`src/rtl/dp_ram_pkg.sv`:
```
// Shared constants for the parametrised dual-port RAM.
package dp_ram_pkg;

  localparam logic ST_INIT = 1'b0;
  localparam logic ST_RUN  = 1'b1;

  localparam int RD_FIRST = 0;
  localparam int WR_FIRST = 1;

  localparam int PRIO_A = 0;
  localparam int PRIO_B = 1;

endpackage

```
`src/rtl/dp_ram_init_ctrl.sv`:
```
// INIT/RUN sequencer: sweeps a zero write over every word after reset.
module dp_ram_init_ctrl
  import dp_ram_pkg::*;
#(
  parameter int ADDR_W     = 5,
  parameter int DEPTH      = 32,
  parameter int INIT_CLEAR = 1
) (
  input  logic              clk_i,
  input  logic              rst_i,
  output logic              init_busy_o,
  output logic              clr_we_o,
  output logic [ADDR_W-1:0] clr_addr_o
);

  localparam logic [ADDR_W-1:0] LAST =
    ADDR_W'(DEPTH - 1);
  localparam logic RST_ST =
    (INIT_CLEAR != 0) ? ST_INIT : ST_RUN;

  logic              state_q, state_d;
  logic [ADDR_W-1:0] cnt_q, cnt_d;

  always_comb begin
    state_d = state_q;
    cnt_d   = cnt_q;
    if (state_q == ST_INIT) begin
      if (cnt_q == LAST) begin
        state_d = ST_RUN;
        cnt_d   = '0;
      end else begin
        cnt_d = cnt_q + 1'b1;
      end
    end
  end

  always_ff @(posedge clk_i or posedge rst_i) begin
    if (rst_i) begin
      state_q <= RST_ST;
      cnt_q   <= '0;
    end else begin
      state_q <= state_d;
      cnt_q   <= cnt_d;
    end
  end

  assign init_busy_o = (state_q == ST_INIT);
  assign clr_we_o    = (state_q == ST_INIT);
  assign clr_addr_o  = cnt_q;

endmodule

```
`src/rtl/dp_ram_param.sv`:
```
// Single-clock true dual-port RAM with registered reads,
// configurable same-address behaviour and a post-reset clear.
module dp_ram_param
  import dp_ram_pkg::*;
#(
  parameter int DATA_W     = 4,
  parameter int ADDR_W     = 5,
  parameter int DEPTH      = 32,
  parameter int RD_MODE    = 0,
  parameter int COLL_PRIO  = 0,
  parameter int INIT_CLEAR = 1
) (
  input  logic              clk,
  input  logic              rst,
  output logic              init_busy,
  input  logic              a_en,
  input  logic              a_we,
  input  logic [ADDR_W-1:0] a_addr,
  input  logic [DATA_W-1:0] a_din,
  output logic [DATA_W-1:0] a_dout,
  output logic              a_valid,
  input  logic              b_en,
  input  logic              b_we,
  input  logic [ADDR_W-1:0] b_addr,
  input  logic [DATA_W-1:0] b_din,
  output logic [DATA_W-1:0] b_dout,
  output logic              b_valid,
  output logic              collision
);

  localparam logic [ADDR_W:0] DEPTH_W =
    (ADDR_W + 1)'(DEPTH);

  logic [DATA_W-1:0] mem_q [DEPTH];

  logic              clr_we;
  logic [ADDR_W-1:0] clr_addr;

  dp_ram_init_ctrl #(
    .ADDR_W    (ADDR_W),
    .DEPTH     (DEPTH),
    .INIT_CLEAR(INIT_CLEAR)
  ) u_init (
    .clk_i      (clk),
    .rst_i      (rst),
    .init_busy_o(init_busy),
    .clr_we_o   (clr_we),
    .clr_addr_o (clr_addr)
  );

  logic run;
  logic a_ok, b_ok, same;
  logic a_wr, b_wr, a_rd, b_rd;
  logic dual_wr, a_wr_eff, b_wr_eff;

  assign run  = ~init_busy;
  assign a_ok = ({1'b0, a_addr} < DEPTH_W);
  assign b_ok = ({1'b0, b_addr} < DEPTH_W);
  assign same = (a_addr == b_addr);

  assign a_wr = run & a_en & a_we & a_ok;
  assign b_wr = run & b_en & b_we & b_ok;
  assign a_rd = run & a_en & ~a_we;
  assign b_rd = run & b_en & ~b_we;

  // On a same-address dual write only the priority port lands.
  assign dual_wr  = a_wr & b_wr & same;
  assign a_wr_eff = a_wr &
    ~(dual_wr & (COLL_PRIO == PRIO_B));
  assign b_wr_eff = b_wr &
    ~(dual_wr & (COLL_PRIO == PRIO_A));

  always_ff @(posedge clk) begin
    if (clr_we) begin
      mem_q[clr_addr] <= '0;
    end else begin
      if (a_wr_eff) mem_q[a_addr] <= a_din;
      if (b_wr_eff) mem_q[b_addr] <= b_din;
    end
  end

  logic [DATA_W-1:0] a_rdata, b_rdata;

  always_comb begin
    a_rdata = '0;
    b_rdata = '0;
    if (a_ok) begin
      a_rdata = mem_q[a_addr];
      if (RD_MODE == WR_FIRST && b_wr && same)
        a_rdata = b_din;
    end
    if (b_ok) begin
      b_rdata = mem_q[b_addr];
      if (RD_MODE == WR_FIRST && a_wr && same)
        b_rdata = a_din;
    end
  end

  logic [DATA_W-1:0] a_dout_q, a_dout_d;
  logic [DATA_W-1:0] b_dout_q, b_dout_d;
  logic              a_valid_q, b_valid_q;
  logic              coll_q, coll_d;

  assign a_dout_d = a_rd ? a_rdata : a_dout_q;
  assign b_dout_d = b_rd ? b_rdata : b_dout_q;
  assign coll_d   = run & a_en & b_en & same &
                    a_ok & (a_we | b_we);

  always_ff @(posedge clk or posedge rst) begin
    if (rst) begin
      a_dout_q  <= '0;
      b_dout_q  <= '0;
      a_valid_q <= 1'b0;
      b_valid_q <= 1'b0;
      coll_q    <= 1'b0;
    end else begin
      a_dout_q  <= a_dout_d;
      b_dout_q  <= b_dout_d;
      a_valid_q <= a_rd;
      b_valid_q <= b_rd;
      coll_q    <= coll_d;
    end
  end

  assign a_dout    = a_dout_q;
  assign b_dout    = b_dout_q;
  assign a_valid   = a_valid_q;
  assign b_valid   = b_valid_q;
  assign collision = coll_q;

endmodule

```
`config.mk`:
```
export PLATFORM = asap7
export DESIGN_NAME = dp_ram_param
export DESIGN_NICKNAME = d
export VERILOG_FILES = /design/src/rtl/dp_ram_pkg.sv /design/src/rtl/dp_ram_init_ctrl.sv /design/src/rtl/dp_ram_param.sv
export SDC_FILE = /design/constraint.sdc
export NUM_CORES = 1
export LEC_CHECK = 0
export BUFFER_PORTS_ARGS = -buffer_cell BUFx4_ASAP7_75t_R
export CORE_MARGIN = 1.5
export CORE_UTILIZATION = 45
export CORNER = BC
export DETAILED_ROUTE_END_ITERATION = 8
export PLACE_DENSITY = 0.64
export SLEW_MARGIN = 20
export SYNTH_ARGS = -nofsm -noshare
export SYNTH_HDL_FRONTEND = slang
export SYNTH_SLANG_ARGS = --single-unit
```
`constraint.sdc`:
```
# times in ps, capacitances in fF
create_clock -name clk -period 235 [get_ports clk]
set_input_delay 47 -clock clk [delete_from_list [all_inputs] [get_ports clk]]
set_output_delay 47 -clock clk [all_outputs]
set_load 2 [all_outputs]
```
`asap7_excerpts/config.mk`:
```
# Excerpt of asap7/config.mk
# A value set with ?= is a default, which the design's own settings replace.
export DONT_USE_CELLS          = *x1p*_ASAP7* *xp*_ASAP7*
export DONT_USE_CELLS          += SDF* ICG*
export IO_PLACER_H             ?= M4
export IO_PLACER_V             ?= M5
export PLACE_DENSITY ?= 0.60
export MIN_ROUTING_LAYER       ?= M2
export MIN_CLK_ROUTING_LAYER   ?= M4
export MAX_ROUTING_LAYER       ?= M7
```
`asap7_excerpts/tech.lef`:
```
# Excerpt of asap7/lef/asap7_tech_1x_201209.lef
LAYER M1
  TYPE ROUTING ;
  DIRECTION VERTICAL ;
  PITCH 0.036 ;
  WIDTH 0.018 ;
END M1
LAYER M2
  TYPE ROUTING ;
  DIRECTION HORIZONTAL ;
  WIDTH 0.018 ;
  PITCH 0.045 0.036 ;
END M2
LAYER M3
  TYPE ROUTING ;
  DIRECTION VERTICAL ;
  PITCH 0.036 ;
  WIDTH 0.018 ;
END M3
LAYER M4
  TYPE ROUTING ;
  DIRECTION HORIZONTAL ;
  PITCH 0.048 ;
  WIDTH 0.024 ;
END M4
LAYER M5
  TYPE ROUTING ;
  DIRECTION VERTICAL ;
  PITCH 0.048 ;
  WIDTH 0.024 ;
END M5
LAYER M6
  TYPE ROUTING ;
  DIRECTION HORIZONTAL ;
  PITCH 0.064 ;
  WIDTH 0.032 ;
END M6
LAYER M7
  TYPE ROUTING ;
  DIRECTION VERTICAL ;
  PITCH 0.064 ;
  WIDTH 0.032 ;
  TYPE ROUTING ;
  DIRECTION VERTICAL ;
END M7
# Excerpt of asap7/lef/asap7sc7p5t_28_R_1x_220121a.lef
SITE asap7sc7p5t
  CLASS CORE ;
  SIZE 0.054 BY 0.270 ;
END asap7sc7p5t
```
`asap7_excerpts/setRC.tcl`:
```
# Excerpt of asap7/setRC.tcl
# kohm/um and fF/um, for estimates until the routed wires are extracted.
set_layer_rc -layer M2 -resistance 4.62311E-02 -capacitance 1.84542E-01
set_layer_rc -layer M3 -resistance 3.63251E-02 -capacitance 1.53955E-01
set_layer_rc -layer M4 -resistance 2.03083E-02 -capacitance 1.89434E-01
set_layer_rc -layer M5 -resistance 1.93005E-02 -capacitance 1.71593E-01
set_layer_rc -layer M6 -resistance 1.18619E-02 -capacitance 1.76146E-01
set_layer_rc -layer M7 -resistance 1.25311E-02 -capacitance 1.47030E-01
set_wire_rc -signal -resistance 3.23151E-02 -capacitance 1.73323E-01
set_wire_rc -clock -resistance 5.13971E-02 -capacitance 1.44549E-01
```
`asap7_excerpts/cells.lib`:
```
/* Parts of the Liberty data used for synthesis and timing (excerpt, values as in the source). It
   holds, for a selection of cell families, the type with the most instances after synthesis (run
   1). It also covers part of the worst setup path after synthesis (run 1). Delay tables are given
   for some arcs of that path. The other tables are samples, cut to their first index points. Units
   and nominal conditions, the same in each file, are given once. Everything else is left out. */
/* asap7/lib/NLDM/asap7sc7p5t_AO_RVT_FF_nldm_211120.lib.gz */
library (asap7sc7p5t_AO_RVT_FF_nldm_211120) {
  delay_model : table_lookup;
  capacitive_load_unit (1,ff);
  leakage_power_unit : "1pW";
  time_unit : "1ps";
  voltage_unit : "1V";
  nom_temperature : 0;
  nom_voltage : 0.77;
  operating_conditions (PVT_0P77V_0C) {
    process : 1;
    temperature : 0;
    voltage : 0.77;
  }
  lu_table_template (delay_template_7x7_x1) {
    variable_1 : input_net_transition;
    variable_2 : total_output_net_capacitance;
  }
  cell (AOI21x1_ASAP7_75t_R) {
    area : 0.11664;
    pin (Y) {
      direction : output;
      function : "(!A1 * !B) + (!A2 * !B)";
      timing () {
        related_pin : "A1";
        timing_sense : negative_unate;
        timing_type : combinational;
        cell_fall (delay_template_7x7_x1) {
          index_1 ("5, 10, 20, 40, 80, 160, 320");
          index_2 ("0.36, 0.72, 1.44, 2.88, 5.76, 11.52, 23.04");
          values ( \
            "5.51302, 6.27538, 7.81533, 10.717, 16.4825, 28.006, 50.8797", \
            "6.77372, 7.69023, 9.24866, 12.1756, 17.986, 29.4438, 52.3248", \
            "8.44254, 9.59539, 11.6772, 15.1407, 21.0177, 32.4802, 55.4342", \
            "10.4824, 11.9973, 14.7353, 19.315, 26.7816, 38.7361, 61.7303", \
            "13.1093, 15.0136, 18.5546, 24.4104, 34.1951, 49.7309, 74.2689", \
            "16.2209, 18.8144, 23.2146, 30.9291, 43.7946, 63.9627, 95.6894", \
            "19.7663, 23.1971, 29.0165, 39.1292, 55.4806, 82.2676, 123.431" \
          );
        }
      }
    }
    pin (A1) {
      direction : input;
      capacitance : 1.23979;
    }
    pin (A2) {
      direction : input;
      capacitance : 1.08977;
    }
    pin (B) {
      direction : input;
      capacitance : 1.24162;
    }
  }
}
/* asap7/lib/NLDM/asap7sc7p5t_INVBUF_RVT_FF_nldm_220122.lib.gz */
library (asap7sc7p5t_INVBUF_RVT_FF_nldm_211120) {
  cell (BUFx2_ASAP7_75t_R) {
    area : 0.0729;
    leakage_power () {
      value : 86.9786;
    }
    pin (Y) {
      direction : output;
      function : "A";
    }
    pin (A) {
      direction : input;
      capacitance : 0.577042;
    }
  }
  cell (INVx1_ASAP7_75t_R) {
    area : 0.04374;
    leakage_power () {
      value : 32.6162;
    }
    pin (Y) {
      direction : output;
      function : "!A";
    }
    pin (A) {
      direction : input;
      capacitance : 0.683716;
    }
  }
}
/* asap7/lib/NLDM/asap7sc7p5t_OA_RVT_FF_nldm_211120.lib.gz */
library (asap7sc7p5t_OA_RVT_FF_nldm_211120) {
  power_lut_template (power_template_7x7_x1) {
    variable_1 : input_transition_time;
    variable_2 : total_output_net_capacitance;
  }
  cell (OA21x2_ASAP7_75t_R) {
    area : 0.10206;
    leakage_power () {
      value : 118.393;
    }
    pin (Y) {
      direction : output;
      function : "(A1 * B) + (A2 * B)";
      internal_power () {
        related_pin : "B";
        when : "(!A1 * A2)";
        rise_power (power_template_7x7_x1) {
          index_1 ("5, 10, 20");
          index_2 ("1.44, 2.88, 5.76");
          values ( \
            "0.2211, 0.231332, 0.242734", \
            "0.215092, 0.224645, 0.236653", \
            "0.210249, 0.217085, 0.221296" \
          );
        }
      }
    }
    pin (A1) {
      direction : input;
      capacitance : 0.618357;
    }
    pin (A2) {
      direction : input;
      capacitance : 0.64849;
    }
    pin (B) {
      direction : input;
      capacitance : 0.636321;
    }
  }
}
/* asap7/lib/NLDM/asap7sc7p5t_SIMPLE_RVT_FF_nldm_211120.lib.gz */
library (asap7sc7p5t_SIMPLE_RVT_FF_nldm_250407) {
  lu_table_template (delay_template_7x7) {
    variable_1 : input_net_transition;
    variable_2 : total_output_net_capacitance;
  }
  cell (NAND2x1_ASAP7_75t_R) {
    area : 0.08748;
    cell_leakage_power : 73.0228;
    leakage_power () {
      value : 73.0228;
    }
    pin (Y) {
      direction : output;
      function : "(!A) + (!B)";
      timing () {
        related_pin : "B";
        timing_sense : negative_unate;
        timing_type : combinational;
        cell_rise (delay_template_7x7) {
          index_1 ("5, 10, 20, 40, 80, 160, 320");
          index_2 ("0.72, 1.44, 2.88, 5.76, 11.52, 23.04, 46.08");
          values ( \
            "6.22961, 8.31209, 12.2772, 19.9626, 35.14, 65.3641, 125.764", \
            "7.80387, 9.91639, 13.8902, 21.6295, 36.8554, 67.1283, 127.512", \
            "10.0462, 12.84, 17.2648, 25.0184, 40.2995, 70.6058, 131.058", \
            "13.3297, 16.99, 22.7989, 31.8865, 47.2529, 77.6117, 138.115", \
            "18.2496, 23.0692, 30.6842, 42.7136, 61.0688, 91.7357, 152.261", \
            "25.8527, 32.0535, 42.1948, 58.0262, 82.2779, 119.461, 180.477", \
            "38.1517, 46.3585, 59.5284, 80.5217, 112.785, 161.697, 236.168" \
          );
        }
      }
    }
    pin (A) {
      direction : input;
      capacitance : 1.07898;
    }
    pin (B) {
      direction : input;
      capacitance : 1.08055;
    }
  }
}
/* asap7/lib/NLDM/asap7sc7p5t_SEQ_RVT_FF_nldm_220123.lib */
library (asap7sc7p5t_SEQ_RVT_FF_nldm_220123) {
  lu_table_template (delay_template_7x7) {
    variable_1 : input_net_transition;
    variable_2 : total_output_net_capacitance;
  }
  power_lut_template (passive_power_template_7x1) {
    variable_1 : input_transition_time;
  }
  cell (DFFASRHQNx1_ASAP7_75t_R) {
    area : 0.37908;
    pin (QN) {
      direction : output;
      function : "IQN";
      timing () {
        related_pin : "CLK";
        timing_sense : non_unate;
        timing_type : rising_edge;
        cell_fall (delay_template_7x7) {
          index_1 ("5, 10, 20, 40, 80, 160, 320");
          index_2 ("0.72, 1.44, 2.88, 5.76, 11.52, 23.04, 46.08");
          values ( \
            "36.5224, 40.4407, 46.7566, 56.3899, 71.9257, 99.6584, 153.253", \
            "38.0546, 41.9779, 48.2945, 57.9249, 73.4601, 101.169, 154.744", \
            "40.8568, 44.7739, 51.0991, 60.73, 76.2625, 103.966, 157.508", \
            "45.0069, 48.9207, 55.2367, 64.8754, 80.4174, 108.155, 161.747", \
            "50.5199, 54.4289, 60.7485, 70.3828, 85.9414, 113.695, 167.257", \
            "57.7569, 61.6462, 67.9493, 77.5765, 93.1119, 120.851, 174.49", \
            "66.8251, 70.6945, 76.9778, 86.5942, 102.135, 129.85, 183.41" \
          );
        }
      }
    }
    pin (CLK) {
      direction : input;
      capacitance : 0.503152;
    }
    pin (D) {
      direction : input;
      capacitance : 0.623429;
    }
    pin (RESETN) {
      direction : input;
      capacitance : 0.802909;
    }
    pin (SETN) {
      direction : input;
      capacitance : 1.16446;
    }
    ff (IQN,IQNN) {
      clear : "!SETN";
      clocked_on : "CLK";
      next_state : "!D";
      preset : "!RESETN";
    }
  }
  cell (DFFHQNx1_ASAP7_75t_R) {
    area : 0.2916;
    leakage_power () {
      value : 150.698;
    }
    pin (QN) {
      direction : output;
      function : "IQN";
    }
    pin (CLK) {
      direction : input;
      capacitance : 0.52201;
      internal_power () {
        when : "(!D * !QN)";
        fall_power (passive_power_template_7x1) {
          index_1 ("5, 10, 20");
          values ( \
            "0.729938, 0.724046, 0.718802" \
          );
        }
      }
    }
    pin (D) {
      direction : input;
      capacitance : 0.62135;
    }
    ff (IQN,IQNN) {
      clocked_on : "CLK";
      next_state : "!D";
    }
  }
}
```
Word level (Yosys, flattened, before mapping)
Memories as Yosys holds them, arrays and structs flattened. A register that Yosys moved wholly into a read port is not among the register bits.
Cells that the tools add are included.
{ "word_totals": {"register_bits": 9, "ram_bits": 128, "word_cells": 40, "memories": 1} }
{ "memory_table": {"columns": ["name", "depth", "width", "rd", "rd_ports_with_merged_regs", "write_ports", "line_no", "text"], "rows": [
  ["mem_q", 32, 4, 2, 2, 2, "dp_ram_param.sv:34", "logic [DATA_W-1:0] mem_q [DEPTH];"]
]} }
{ "classes": {"bitwise": 17, "muxes": 13, "eq_ne": 2, "add_sub_neg": 1, "reduce_logical": 1} }
{ "ops": {"columns": ["operator", "n"], "rows": [
  ["1-bit bitwise AND", 12],
  ["1-bit 2-to-1 mux", 10],
  ["5-bit 2-to-1 mux", 2],
  ["5-bit by 1-bit adder with 5-bit output (second input constant)", 1],
  ["5-bit == test", 1],
  ["5-bit == test (second input constant)", 1],
  ["4-bit 2-to-1 mux", 1],
  ["1-bit inverter", 4],
  ["4-bit OR reduction", 1],
  ["1-bit bitwise OR", 1]
]} }

Longest topological paths before layout
Gate-level depths: netlist (run 1).
{ "logic_depth": {"ltp_word": 9, "mapped_depth": 9, "mapped_depth_nobuf": 6} }

Hierarchy
Synthesis (run 1) repeated with hierarchy kept, for this count alone.
{ "hier_totals": {"cells_unflattened": 1223, "hier_area_um2": 147.389} }
{ "modules_own_cells": {"columns": ["mod", "area_per_inst_um2", "instances", "cells_each", "seq_area_each_um2"], "rows": [
  ["dp_ram_param", 143.292, 1, 1197, 41.495],
  ["dp_ram_init_ctrl", 4.097, 1, 26, 2.274]
]} }

Worst setup path before layout (run 1)
Ideal clock, no wire load.
{ "synth_path": {"path_type": "register -> register", "from": "register u_init.state_q", "to": "memory mem_q[27][3]", "setup_time_ps": 15.1, "t_required_ps": 219.9, "synth_period_minus_slack_ps": 249.1, "arrival_ps": 234.0, "setup_slack_ps": -14.1, "path_stages_with_launch": 10, "cell_sequence": "DFFASRHQNx1 INVx1 BUFx3 BUFx3 AOI21x1 OA222x2 BUFx2 NAND2x1 AO221x1 OA21x2"} }
{ "synth_lines": {"columns": ["element", "line_no", "text"], "rows": [
  ["from (decl)", "dp_ram_init_ctrl.sv:21", "logic state_q, state_d;"],
  ["from (signal assigned)", "dp_ram_init_ctrl.sv:42", "state_q <= state_d;"],
  ["to (decl)", "dp_ram_param.sv:34", null]
]} }

The excerpt's cells in the synthesized netlist (run 1)
{ "synth_cells_by_type": {"columns": ["lib_cell", "n", "area_um2"], "rows": [
  ["NAND2x1", 152, 13.297],
  ["OA21x2", 147, 15.003],
  ["INVx1", 144, 6.299],
  ["DFFHQNx1", 128, 37.325],
  ["BUFx2", 96, 6.998],
  ["AOI21x1", 35, 4.082],
  ["DFFASRHQNx1", 17, 6.444],
  ["types not in the excerpt (35)", 606, 67.812],
  ["all cells", 1325, 157.260]
]} }

Slew, load and delay along the worst setup path after synthesis (run 1)
Ideal clock, no wire load.
{ "synth_launch": {"path_type": "register -> register", "launch_clk_at_ps": 0.0} }
{ "synth_arcs": {"columns": ["lib_cell", "arc", "edge_in_out", "input_slew_ps", "fanout", "load_cap_fF", "cell_delay_ps", "t_out_ps"], "rows": [
  ["DFFASRHQNx1", "CLK -> QN", "rise -> fall", 0.0, 5, 5.00, 52.3, 52.3],
  ["INVx1", "A -> Y", "fall -> rise", 36.9, 5, 3.21, 21.6, 73.9],
  ["BUFx3", "A -> Y", "rise -> rise", 27.4, 10, 6.98, 22.9, 96.8],
  ["BUFx3", "A -> Y", "rise -> rise", 17.4, 10, 7.68, 21.5, 118.3],
  ["AOI21x1", "A1 -> Y", "rise -> fall", 18.5, 4, 2.44, 13.7, 131.9],
  ["OA222x2", "A1 -> Y", "fall -> fall", 19.8, 1, 0.58, 22.9, 154.8],
  ["BUFx2", "A -> Y", "fall -> fall", 7.7, 9, 9.33, 24.6, 179.4],
  ["NAND2x1", "B -> Y", "fall -> rise", 25.9, 4, 2.20, 16.6, 196.0],
  ["AO221x1", "A2 -> Y", "rise -> rise", 20.7, 1, 0.64, 22.5, 218.5],
  ["OA21x2", "B -> Y", "rise -> rise", 9.4, 1, 0.62, 15.6, 234.0]
]} }
{ "synth_capture": {"arrival_ps": 234.0, "t_required_ps": 219.9, "setup_slack_ps": -14.1} }

==> results of run 1 <==
## power groups by stage
stage	Clock, µW	Sequential (µW)	Combinational [µW]
final	1130	1120	762
after global routing	1160	1130	781
after floorplan	0	1140	570
after detailed placement	0	1150	738
after global placement	0	1150	735
after CTS	1130	1120	743
## worst max-delay path, stage by stage (launching register included)
cell         delay [ps]
DFFASRHQNx1          52
BUFx6f               21
BUFx6f               14
OR3x2                28
OA211x2              42
BUFx6f               21
BUFx6f               14
AO32x1               19
OA21x2               17
## logic make-up after synthesis
| kind of cell | after synthesis | synth area share, % |
|---|---|---|
| buffers and inverters | 261 | 9.81 |
| XOR/XNOR | 7 | 0.714 |
| AO/OA/AOI/OAI | 465 | 34.6 |
| AND/OR/NAND/NOR | 446 | 27.0 |
| other | 1 | 0.0278 |
| flip-flops | 145 | 27.8 |
## worst paths after layout
kind	end	slack, ps	startpoint
worst max-delay path	mem_q[14][0]	-1	u_init.state_q
max in group asynchronous	b_dout[1]	203	rst
worst max register to register	mem_q[14][0]	-1	u_init.state_q
worst min register to register	a_dout[0]	48	a_dout[0]
min in group clk	collision	16	b_en
worst min-delay path	u_init.state_q	10	rst
## state kept, by name, summed over array words and instances (netlist names)
name / cells
a_dout: 4
b_valid: 1
b_dout: 4
a_valid: 1
collision: 1
u_init.clr_addr_o: 5
u_init.state_q: 1
mem_q: 128
## final cells by class
type,count,area [µm²],area share [%]
Clock inverter,3,0.219,0.118
Tie cell,17,0.744,0.402
Inverter,145,6.37,3.45
Tap cell,136,3.97,2.15
Clock buffer,28,6.12,3.31
Sequential cell,145,43.8,23.7
Timing Repair Buffer,225,23.9,12.9
Multi-Input combinational cell,918,99.7,53.9
## cells in the final DEF, fill, tap and decap left out, types with 31 or more instances in the layout
cell type,count
BUFx3,126
DFFHQNx1,128
NAND2x1,151
BUFx6f,64
OA211x2,108
NOR2x1,31
AO21x1,40
OR3x1,54
AND3x1,59
AO221x1,74
INVx1,143
AOI21x1,35
BUFx4,36
OA21x2,147
## stage by stage
step | TNS, ps | cells | utilization (%)
6_report | -5.72 | 1617 | 54.0
5_1_grt | -62.8 | 1617 | 54.0
4_1_cts | -7.07 | 1607 | 53.4
3_5_place_dp | -1911 | 1572 | 51.3
3_3_place_gp | -1936 | 1572 | 51.3
2_1_floorplan | -2.05 | 1341 | -
## routing by layer
metal	up-vias	track usage [%]	part of all wire, %
M7	-	0	0
M6	0	0.365	0.30
M5	6	2.40	2.2
M4	109	3.91	16
M3	1531	26.8	48
M2	7960	30.4	33
M1	5134	-	-
## repair_timing
item,CTS,global route
pin swaps,4,16
gates cloned,0,0
gates resized for setup,7,21
setup endpoints to repair,32,102
setup buffers,4,10
==> metrics.json, run 1 <==
{
  "worst_ep_arrival_time_ps": 296,
  "remaining_drc_errors": 0,
  "chipWidth_um": 21.7,
  "dieHeight_um": 21.7,
  "failed_checks": "negative setup slack",
  "min_path_type": "primary input to asynchronous set/reset pin",
  "number_of_buffers_created_by_cts": 17,
  "synth_seq_cells": 145,
  "clock-root-buffer": "BUFx4",
  "detailroute.wirelength.m4_um": 865,
  "initial_utilization_pct": 46.0,
  "clock_sink_count": 145,
  "dpl.hpwl_um": 3980,
  "report.final.setup_viol": 7,
  "place.gp.congestion": 0.636,
  "asyncSetResetFlopFracSynth_pct": 11.7,
  "via_per_inst": 9.12,
  "diodes": 0,
  "timing_worst_slew_pin_value_ps": 102,
  "power_frac_comb_pct": 25.3,
  "reg2reg_depth": 8,
  "ir_drop_uv": 6930,
  "cts-htree-levels": 4,
  "netlist_top_cells_area": "DFFHQNx1, OA21x2, NAND2x1",
  "detailroute.via_count": 14700,
  "switch_pwr_uw": 836,
  "sequential_fraction_of_the_synthesis_area_pct": 27.8,
  "sequentialPowerShare_pct": 37.2,
  "global_route.overflow_total": 0,
  "worstSetupEndpointType": "flip-flop",
  "input_output_buffers": 35,
  "outcome": "complete, but fails checks",
  "post_drt_wl_per_cell_um": 3.32,
  "power.share.switching_pct": 27.7,
  "yosysMostFrequentCell": "NAND2x1",
  "first_global_vias": 12200,
  "clk-insertion-delay-late_ps": 66,
  "p_total_uw": 3020,
  "power.internal_uw": 2180,
  "synthFlopType": "DFFHQNx1",
  "yosys.cell_types.count": 42,
  "ys.warnings.count": 1,
  "p_per_area_nw_per_um2": 16300,
  "clock_tree_from_tritoncts": "done",
  "first_pass_grt_wire_length_um": 7550,
  "crit_type": "flip-flop to flip-flop",
  "timing_hold_violations_final": 0,
  "worst-endpoint-required_ps": 295,
  "grt_use_total_pct": 13.1,
  "flow.area_growth_from_synthesis_pct": 17.5,
  "worst_clock_skew_ps": 4.57,
  "floorplan.rows": 68,
  "length_of_the_first_detailed_routing_pass_in_iterations": 5,
  "cts.hold.buffers_added": 0,
  "detail_route.wirelength_um": 5360,
  "fp.coreArea_um2": 342,
  "setup_slack_at_placement_ps": -20.2,
  "detail_route.wirelength.m2_um": 1770,
  "post-route-period-util_pct": 101,
  "final_antenna_net_count": 0,
  "layout_min_cycle_time_ps": 236,
  "path_clk_slew_ps": 12,
  "fin_ws_ps": -1.46,
  "nets": 1493,
  "max_cap_viol_count": 0,
  "startpoint_type": "flip-flop",
  "timing.fmax_ghz": 4.23,
  "hold-worst-slack_ps": 9.96,
  "post_route_cells_drive_above_1_share_pct": 41.8,
  "max_slew_margin_pct": 68.2,
  "synth.largest_area_cell": "DFFHQNx1",
  "leakage_uw": 0.131,
  "detailroute.wirelength.m3_um": 2590,
  "maxSlewViolCount": 0,
  "post_synth_instance_area_um2": 157,
  "syn_avg_cell_area_um2": 0.119,
  "unrepaired_setup_endpoints_after_global_routing": "yes",
  "drt_iter0_markers": 505,
  "finalInstanceArea_um2": 185,
  "pin_count": 36,
  "synth.top_cell.area_share_pct": 23.7,
  "die_area_um2": 471,
  "placed_area_um2": 175,
  "fillers": 1801,
  "ys_top_cells_by_count": "NAND2x1, OA21x2, INVx1, DFFHQNx1, OA211x2",
  "largest_buffer_count_on_any_clock_path": 2,
  "cp_max_fo": 7,
  "clock_network_fraction_of_design_power_pct": 37.5,
  "grt_max_degree": 47,
  "synth_cells": 1325
}
(Power assumes the default switching activity.)
==> run 2: changes to the inputs <==
--- a/config.mk
+++ b/config.mk
@@ -10,7 +10,7 @@
 export CORE_UTILIZATION = 45
 export CORNER = BC
 export DETAILED_ROUTE_END_ITERATION = 8
-export PLACE_DENSITY = 0.64
+export PLACE_DENSITY = 0.65
 export SLEW_MARGIN = 20
 export SYNTH_ARGS = -nofsm -noshare
 export SYNTH_HDL_FRONTEND = slang
==> run 2 against run 1 <==
- the run now ends clean
- critical path depth unchanged
- largest power group unchanged
- wire length hardly changed
- sequential share of layout area up 0.33 points
- global-route usage shrank 0.081 points
- total power up 3.2%
- via count is 0.28% higher
- first-iteration DRC count grew 12%
- worst setup slack improved by 3.9 ps
- die area stayed put
- flip-flop and latch count unchanged
- clock power increased by 9.7%
- combinational power shrank 2%
==> metrics.json, run 2 (synthesis gave the netlist of run 1 again) <==
{
  "detailroute.via_count": {"value": 14800, "change": "+0.28%"},
  "timing_hold_violations_final": {"value": 0, "change": "unchanged"},
  "post_drt_wl_per_cell": {"value": 3.34, "unit": "µm", "change": "+0.66%"},
  "share_of_the_core_filled_with_cells_in_the_final_layout": {"value": 53.3, "unit": "%", "change": "-0.75 points"},
  "mostFrequentLayoutCell": "NAND2x1",
  "crit_type": "flip-flop to flip-flop",
  "outcome": "complete, no violations",
  "floorplan.rows": {"value": 68, "change": "unchanged"},
  "first_global_vias": {"value": 12100, "change": "-1.0%"},
  "sequentialPowerShare": {"value": 36.2, "unit": "%", "change": "-1.0 points"},
  "post_route_cells_drive_above_1_share": {"value": 40.6, "unit": "%", "change": "-1.2 points"},
  "fp.coreArea": {"value": 342, "unit": "µm²", "change": "unchanged"},
  "nets": {"value": 1482, "change": "-0.74%"},
  "path_delay_family": "simple AND/OR/NAND/NOR gates",
  "max_cap_viol_count": {"value": 0, "change": "unchanged"},
  "input_output_buffers": {"value": 35, "change": "unchanged"},
  "post-route-period-util": {"value": 99.0, "unit": "%", "change": "-1.7 points"},
  "cts-htree-levels": {"value": 4, "change": "unchanged"},
  "p_total": {"value": 3110, "unit": "µW", "change": "+3.2%"},
  "layout_min_cycle_time": {"value": 233, "unit": "ps", "change": "-3.89 ps"},
  "reg2reg_depth": {"value": 8, "change": "unchanged"},
  "timing.fmax": {"value": 4.30, "unit": "GHz", "change": "+1.7%"},
  "cp_max_fo": {"value": 8, "change": "+1"},
  "clock_tree_from_tritoncts": "done",
  "flow.area_growth_from_synthesis_pct": 15.9,
  "largest_buffer_count_on_any_clock_path": {"value": 2, "change": "unchanged"},
  "via_per_inst": {"value": 9.20, "change": "+0.90%"},
  "chipWidth": {"value": 21.7, "unit": "µm", "change": "unchanged"},
  "cpMaxStageDelayCell": "DFFASRHQNx1",
  "worst_ep_arrival_time": {"value": 294, "unit": "ps", "change": "-2 ps"},
  "first_pass_grt_wire_length": {"value": 7500, "unit": "µm", "change": "-0.66%"},
  "path_clk_slew": {"value": 13, "unit": "ps", "change": "+2 ps"},
  "clock_sink_count": {"value": 145, "change": "unchanged"},
  "length_of_the_first_detailed_routing_pass_in_iterations": {"value": 6, "change": "+1"},
  "min_path_type": "primary input to flip-flop",
  "timing_worst_slew_pin_value": {"value": 128, "unit": "ps", "change": "+25.8 ps"},
  "timing.hold.worst_path_depth": 2,
  "global_route.overflow_total": {"value": 0, "change": "unchanged"},
  "maxSlewViolCount": {"value": 0, "change": "unchanged"},
  "detail_route.wirelength": {"value": 5360, "unit": "µm", "change": "about the same"},
  "p_per_area": {"value": 17100, "unit": "nW/µm²", "change": "+4.7%"},
  "final_antenna_net_count": {"value": 0, "change": "unchanged"},
  "drt_iter0_markers": {"value": 566, "change": "+12%"},
  "worst_clock_skew": {"value": 3.93, "unit": "ps", "change": "-0.637 ps"},
  "cp.depth": {"value": 8, "change": "unchanged"},
  "power_frac_comb": {"value": 24.0, "unit": "%", "change": "-1.3 points"},
  "clock_network_fraction_of_design_power": {"value": 39.8, "unit": "%", "change": "+2.3 points"},
  "layout.cells.most_common_list": "NAND2x1, OA21x2, INVx1",
  "cp_cell_sequence": "BUFx3 -> BUFx6f -> OR3x2 -> OA211x2 -> BUFx6f -> AND3x1 -> OR3x1 -> OA21x2",
  "fillers": {"value": 1812, "change": "+0.61%"},
  "clk-insertion-delay-late": {"value": 65, "unit": "ps", "change": "about the same"},
  "hold-worst-slack": {"value": 10.6, "unit": "ps", "change": "+0.641 ps"},
  "placed_area": {"value": 175, "unit": "µm²", "change": "-0.37%"},
  "diodes": {"value": 0, "change": "unchanged"},
  "cp_num_buf_inv": {"value": 3, "change": "-1"},
  "timing.setup.tns": {"value": 0, "unit": "ps", "change": "+5.72 ps"},
  "max_slew_margin": {"value": 60.1, "unit": "%", "change": "-8.1 points"},
  "finalInstanceArea": {"value": 182, "unit": "µm²", "change": "-1.4%"},
  "switch_pwr": {"value": 859, "unit": "µW", "change": "+2.7%"},
  "worstSetupEndpointType": "flip-flop",
  "grt_use_total": {"value": 13.1, "unit": "%", "change": "-0.081 points"},
  "dieHeight": {"value": 21.7, "unit": "µm", "change": "unchanged"},
  "power.share.switching": {"value": 27.6, "unit": "%", "change": "-0.13 points"},
  "largest_register_by_flop_count": "mem_q",
  "grt_max_degree": {"value": 35, "change": "-26%"},
  "worst-endpoint-required": {"value": 296, "unit": "ps", "change": "+2 ps"},
  "power.internal": {"value": 2250, "unit": "µW", "change": "+3.4%"},
  "place.gp.congestion": {"value": 0.659, "change": "+3.7%"},
  "leakage": {"value": 0.128, "unit": "µW", "change": "-2.4%"},
  "postCtsSetupRepairBufs": {"value": 0, "change": "-4"},
  "largest_register_ff_count": {"value": 128, "change": "unchanged"},
  "dpl.hpwl": {"value": 3990, "unit": "µm", "change": "+0.28%"},
  "crit_path_max_incr_delay": {"value": 43, "unit": "ps", "change": "-9 ps"},
  "pin_count": {"value": 36, "change": "unchanged"},
  "path_common_cell": "BUFx6f",
  "initial_utilization": {"value": 46.0, "unit": "%", "change": "unchanged"},
  "report.final.setup_viol": {"value": 0, "change": "-7"},
  "cts.hold.buffers_added": {"value": 0, "change": "unchanged"},
  "die_area": {"value": 471, "unit": "µm²", "change": "unchanged"},
  "number_of_buffers_created_by_cts": {"value": 17, "change": "unchanged"},
  "remaining_drc_errors": {"value": 0, "change": "unchanged"},
  "clock-root-buffer": "BUFx4",
  "ir_drop": {"value": 6900, "unit": "µV", "change": "-0.39%"},
  "startpoint_type": "flip-flop",
  "unrepaired_setup_endpoints_after_global_routing": "yes"
}
-- run 2: cell types whose count changed in the layout (fill, tap and decap cells not counted), sizes merged --
| cell | delta |
|---|---|
| BUF | -12 |
| INV | +2 |
-- run 2: routing by layer --
metal  part of all wire (%)  routed length [µm]  track usage (%)  vias up
M7                        0                   0                0        -
M6                    0.093                   5            0.130        2
M5                      3.3                 178             3.58        7
M4                       16                 873             4.58      141
M3                       45                2440             24.5     1544
M2                       35                1870             31.1     7973
M1                        -                   -                -     5114
-- run 2: cell type report --
type	instances	area, µm²	share of cell area, %
Tie cell	17	0.744	0.408
Multi-Input combinational cell	918	98.5	54.0
Tap cell	136	3.97	2.18
Clock buffer	27	6.60	3.62
Timing Repair Buffer	214	21.9	12.0
Sequential cell	145	43.8	24.0
Inverter	145	6.39	3.50
Clock inverter	5	0.423	0.232
-- run 2: repair_timing --
action	4_1_cts	5_1_grt
gates cloned	0	1
gates resized for setup	1	10
hold endpoints to repair	0	0
pin swaps	0	3
setup endpoints to repair	27	36
-- run 2: stage by stage --
| stage | cells | worst slack (ps) |
|---|---|---|
| floorplan | 1341 | -0.288 |
| global placement | 1574 | -16.7 |
| detailed placement | 1574 | -18.0 |
| CTS | 1606 | 0.952 |
| global route | 1607 | -0.881 |
| finish | 1607 | 2.43 |
-- run 2: power by group through the flow --
stage	sequential [µW]	clock (µW)	combinational (µW)
6_report	1130	1240	749
3_3_place_gp	1150	0	729
5_1_grt	1130	1270	768
2_1_floorplan	1140	0	570
4_1_cts	1130	1240	734
3_5_place_dp	1150	0	732
-- run 2: final timing paths --
path	slack [ps]	from	to
min reg2reg	50	mem_q[16][3]	mem_q[16][3]
max reg2reg	2	u_init.state_q	mem_q[13][1]
max	2	u_init.state_q	mem_q[13][1]
min in group asynchronous	15	rst	u_init.clr_addr_o[1]
min	11	b_din[0]	mem_q[25][0]
max in group asynchronous	190	rst	b_valid
==> run 3: changes to the inputs <==
--- a/config.mk
+++ b/config.mk
@@ -5,12 +5,11 @@
 export SDC_FILE = /design/constraint.sdc
 export NUM_CORES = 1
 export LEC_CHECK = 0
-export BUFFER_PORTS_ARGS = -buffer_cell BUFx4_ASAP7_75t_R
 export CORE_MARGIN = 1.5
 export CORE_UTILIZATION = 45
 export CORNER = BC
 export DETAILED_ROUTE_END_ITERATION = 8
-export PLACE_DENSITY = 0.65
+export DONT_BUFFER_PORTS = 1
 export SLEW_MARGIN = 20
 export SYNTH_ARGS = -nofsm -noshare
 export SYNTH_HDL_FRONTEND = slang
==> constraint.sdc (replaced) <==
# times in ps, capacitances in fF
create_clock -name clk -period 230 [get_ports clk]
set_input_delay 46 -clock clk [delete_from_list [all_inputs] [get_ports clk]]
set_output_delay 46 -clock clk [all_outputs]
set_load 2 [all_outputs]
==> run 3 against run 2 <==
- the run now ends with negative setup slack unresolved
- flip-flop and latch count is the same
- register-to-register slack worse by 11 ps
- fmax shrank 2.4%
- global-route usage increased by 0.19 points
- largest cell class unchanged
==> metrics.json, run 3 (synthesis gave the netlist of run 1 again) <==
{
  "outcome": "complete, but fails checks",
  "failed_checks": "negative setup slack",
  "clock_tree_from_tritoncts": "done",
  "number_of_buffers_created_by_cts": {"value": 17, "change": "unchanged"},
  "largest_register_ff_count": {"value": 128, "change": "unchanged"},
  "length_of_the_first_detailed_routing_pass_in_iterations": {"value": 4, "change": "-2"},
  "crit_type": "flip-flop to flip-flop",
  "post_drt_wl_per_cell": {"value": 3.54, "unit": "µm", "change": "+6.0%"},
  "flow.area_growth_from_synthesis_pct": 10.6,
  "numPlacedInstances": {"value": 1482, "change": "-5.8%"},
  "min_path_type": "primary input to flip-flop",
  "power.share.switching": {"value": 27.8, "unit": "%", "change": "+0.23 points"},
  "crit_path_max_incr_delay": {"value": 51, "unit": "ps", "change": "+8 ps"},
  "initial_utilization": {"value": 46.0, "unit": "%", "change": "unchanged"},
  "place.gp.congestion": {"value": 0.630, "change": "-4.4%"},
  "clock_sink_count": {"value": 145, "change": "unchanged"},
  "worst-endpoint-required": {"value": 286, "unit": "ps", "change": "-11 ps"},
  "ir_drop": {"value": 5490, "unit": "µV", "change": "-20%"},
  "leakage": {"value": 0.122, "unit": "µW", "change": "-5.1%"},
  "clock-root-buffer": "BUFx4",
  "hp-start": "b_din[0]",
  "share_of_the_core_filled_with_cells_in_the_final_layout": {"value": 50.8, "unit": "%", "change": "-2.4 points"},
  "post-route-period-util": {"value": 104, "unit": "%", "change": "+4.6 points"},
  "die_area": {"value": 471, "unit": "µm²", "change": "unchanged"},
  "startpoint_type": "flip-flop",
  "cp_cell_sequence": "BUFx6f -> OR3x2 -> OA211x2 -> NAND2x1 -> AO221x1 -> OA21x2",
  "dpl.hpwl": {"value": 3770, "unit": "µm", "change": "-5.5%"},
  "diodes": {"value": 0, "change": "unchanged"},
  "clock_network_fraction_of_design_power": {"value": 35.0, "unit": "%", "change": "-4.8 points"},
  "sequentialPowerShare": {"value": 41.2, "unit": "%", "change": "+5.0 points"},
  "largest_register_by_flop_count": "mem_q",
  "fp.coreArea": {"value": 342, "unit": "µm²", "change": "unchanged"},
  "cts-htree-levels": {"value": 4, "change": "unchanged"},
  "fin_ws": {"value": -8.20, "unit": "ps", "change": "-10.6 ps"},
  "via_per_inst": {"value": 9.30, "change": "+1.1%"},
  "max_slew_margin": {"value": 50.4, "unit": "%", "change": "-9.7 points"},
  "timing.fmax": {"value": 4.20, "unit": "GHz", "change": "-2.4%"},
  "max_cap_viol_count": {"value": 0, "change": "unchanged"},
  "maxSlewViolCount": {"value": 0, "change": "unchanged"},
  "report.final.setup_viol": {"value": 36, "change": "+36"},
  "first_pass_grt_wire_length": {"value": 7540, "unit": "µm", "change": "+0.47%"},
  "unrepaired_setup_endpoints_after_global_routing": "yes",
  "switch_pwr": {"value": 775, "unit": "µW", "change": "-9.8%"},
  "r2r_setup_slack": {"value": -8, "unit": "ps", "change": "-11 ps"},
  "timing_hold_violations_final": {"value": 0, "change": "unchanged"},
  "timing_worst_slew_pin_value": {"value": 159, "unit": "ps", "change": "+31.0 ps"},
  "worst_clock_skew": {"value": 4.71, "unit": "ps", "change": "+0.781 ps"},
  "remaining_drc_errors": {"value": 0, "change": "unchanged"},
  "power.internal": {"value": 2010, "unit": "µW", "change": "-11%"},
  "input_output_buffers": {"value": 0, "change": "-100%"},
  "layout.cells.most_common_list": "NAND2x1, OA21x2, INVx1",
  "clk-insertion-delay-late": {"value": 66, "unit": "ps", "change": "about the same"},
  "finalNonFillerCells": {"value": 1535, "change": "-4.5%"},
  "power_frac_comb": {"value": 23.7, "unit": "%", "change": "-0.3 points"},
  "cp_max_fo": {"value": 15, "change": "+7"},
  "dieHeight": {"value": 21.7, "unit": "µm", "change": "unchanged"},
  "reg2reg_depth": {"value": 6, "change": "-2"},
  "cp_num_buf_inv": {"value": 1, "change": "-2"},
  "grt_use_total": {"value": 13.3, "unit": "%", "change": "+0.19 points"},
  "setup_slack_at_placement": {"value": -33.6, "unit": "ps", "change": "-15.6 ps"},
  "grt_max_degree": {"value": 139, "change": "+300%"},
  "regToRegEndpoint": "mem_q[9][3]",
  "layout_min_cycle_time": {"value": 238, "unit": "ps", "change": "+5.63 ps"},
  "final_antenna_net_count": {"value": 0, "change": "unchanged"},
  "timing.hold.worst_path_depth": {"value": 2, "change": "unchanged"},
  "r2r-start": "u_init.state_q",
  "detailroute.via_count": {"value": 14300, "change": "-3.4%"},
  "chipWidth": {"value": 21.7, "unit": "µm", "change": "unchanged"},
  "global_route.overflow_total": {"value": 0, "change": "unchanged"},
  "path_clk_slew": {"value": 14, "unit": "ps", "change": "about the same"},
  "worstSetupEndpointType": "flip-flop",
  "post_route_cells_drive_above_1_share": {"value": 38.7, "unit": "%", "change": "-1.9 points"},
  "cpMaxStageDelayCell": "OA211x2",
  "detail_route.wirelength": {"value": 5430, "unit": "µm", "change": "+1.2%"},
  "nets": {"value": 1410, "change": "-4.9%"},
  "drt_iter0_markers": {"value": 563, "change": "-0.53%"},
  "worstHoldEndpoint": "mem_q[16][0]",
  "worst_ep_arrival_time": {"value": 294, "unit": "ps", "change": "about the same"},
  "path_delay_family": "compound AO/OA/AOI/OAI gates",
  "floorplan.rows": {"value": 68, "change": "unchanged"},
  "first_global_vias": {"value": 11900, "change": "-1.9%"},
  "pin_count": {"value": 36, "change": "unchanged"},
  "p_per_area": {"value": 16000, "unit": "nW/µm²", "change": "-6.2%"},
  "largest_buffer_count_on_any_clock_path": {"value": 2, "change": "unchanged"}
}
[run 3: how the worst max path moves through the flow]
stage                   start           end  depth (start not counted)
2_1_floorplan       a_addr[0]  mem_q[17][3]                          9
3_5_place_dp        a_addr[0]   mem_q[2][2]                          7
5_1_grt        u_init.state_q  mem_q[24][2]                          8
3_3_place_gp        a_addr[0]   mem_q[2][2]                          7
4_1_cts        u_init.state_q  mem_q[24][2]                          8
6_report       u_init.state_q   mem_q[9][3]                          6
[run 3: cell type report]
| class | count | area (µm²) |
|---|---|---|
| Tie cell | 17 | 0.744 |
| Sequential cell | 145 | 43.8 |
| Tap cell | 136 | 3.97 |
| Fill cell | 1814 | 168 |
| Multi-Input combinational cell | 918 | 99.2 |
| Clock inverter | 3 | 0.219 |
| Clock buffer | 29 | 4.97 |
| Timing Repair Buffer | 142 | 14.7 |
| Inverter | 145 | 6.37 |
[run 3: power groups by stage]
stage                     Sequential, µW  Clock [µW]  Combinational, µW
final                               1150         976                661
after global routing                1150        1000                680
after CTS                           1150         976                645
after detailed placement            1170           0                622
after global placement              1170           0                619
after floorplan                     1160           0                584
[run 3: stage by stage]
step,power (µW),instance area [µm²],TNS [ps],hold slack (ps)
floorplan,1750,159,-153,47.3
global placement,1790,166,-2493,50.5
detailed placement,1800,166,-3438,50.2
CTS,2770,172,-17.3,0.586
global route,2840,174,-295,1.34
finish,2790,174,-95.8,2.52
[run 3: worst reg2reg max path: cells and delay by family (launching register included)]
family | cells | stage delay [ps]
DFF | 1 | 51
buffers and inverters | 1 | 23
and+or+nand+nor | 2 | 62
AOI/OAI and AO/OA | 3 | 93
[run 3: layer usage]
metal	up-vias	share of wire [%]	track usage (%)	wire length [µm]
M2	7882	35	30.6	1880
M3	1322	47	26.3	2570
M6	0	0	0	0
M4	101	16	4.92	864
M1	4970	-	-	-
M7	-	0	0	0
M5	0	2.1	2.52	114
[run 3: repair_timing]
item	in CTS	in global routing
endpoints found under the setup margin	63	112
hold buffers	13	0
hold endpoints to repair	130	0
resized for setup	9	25
pin swaps	0	19
gates cloned	0	1
setup buffers	1	6
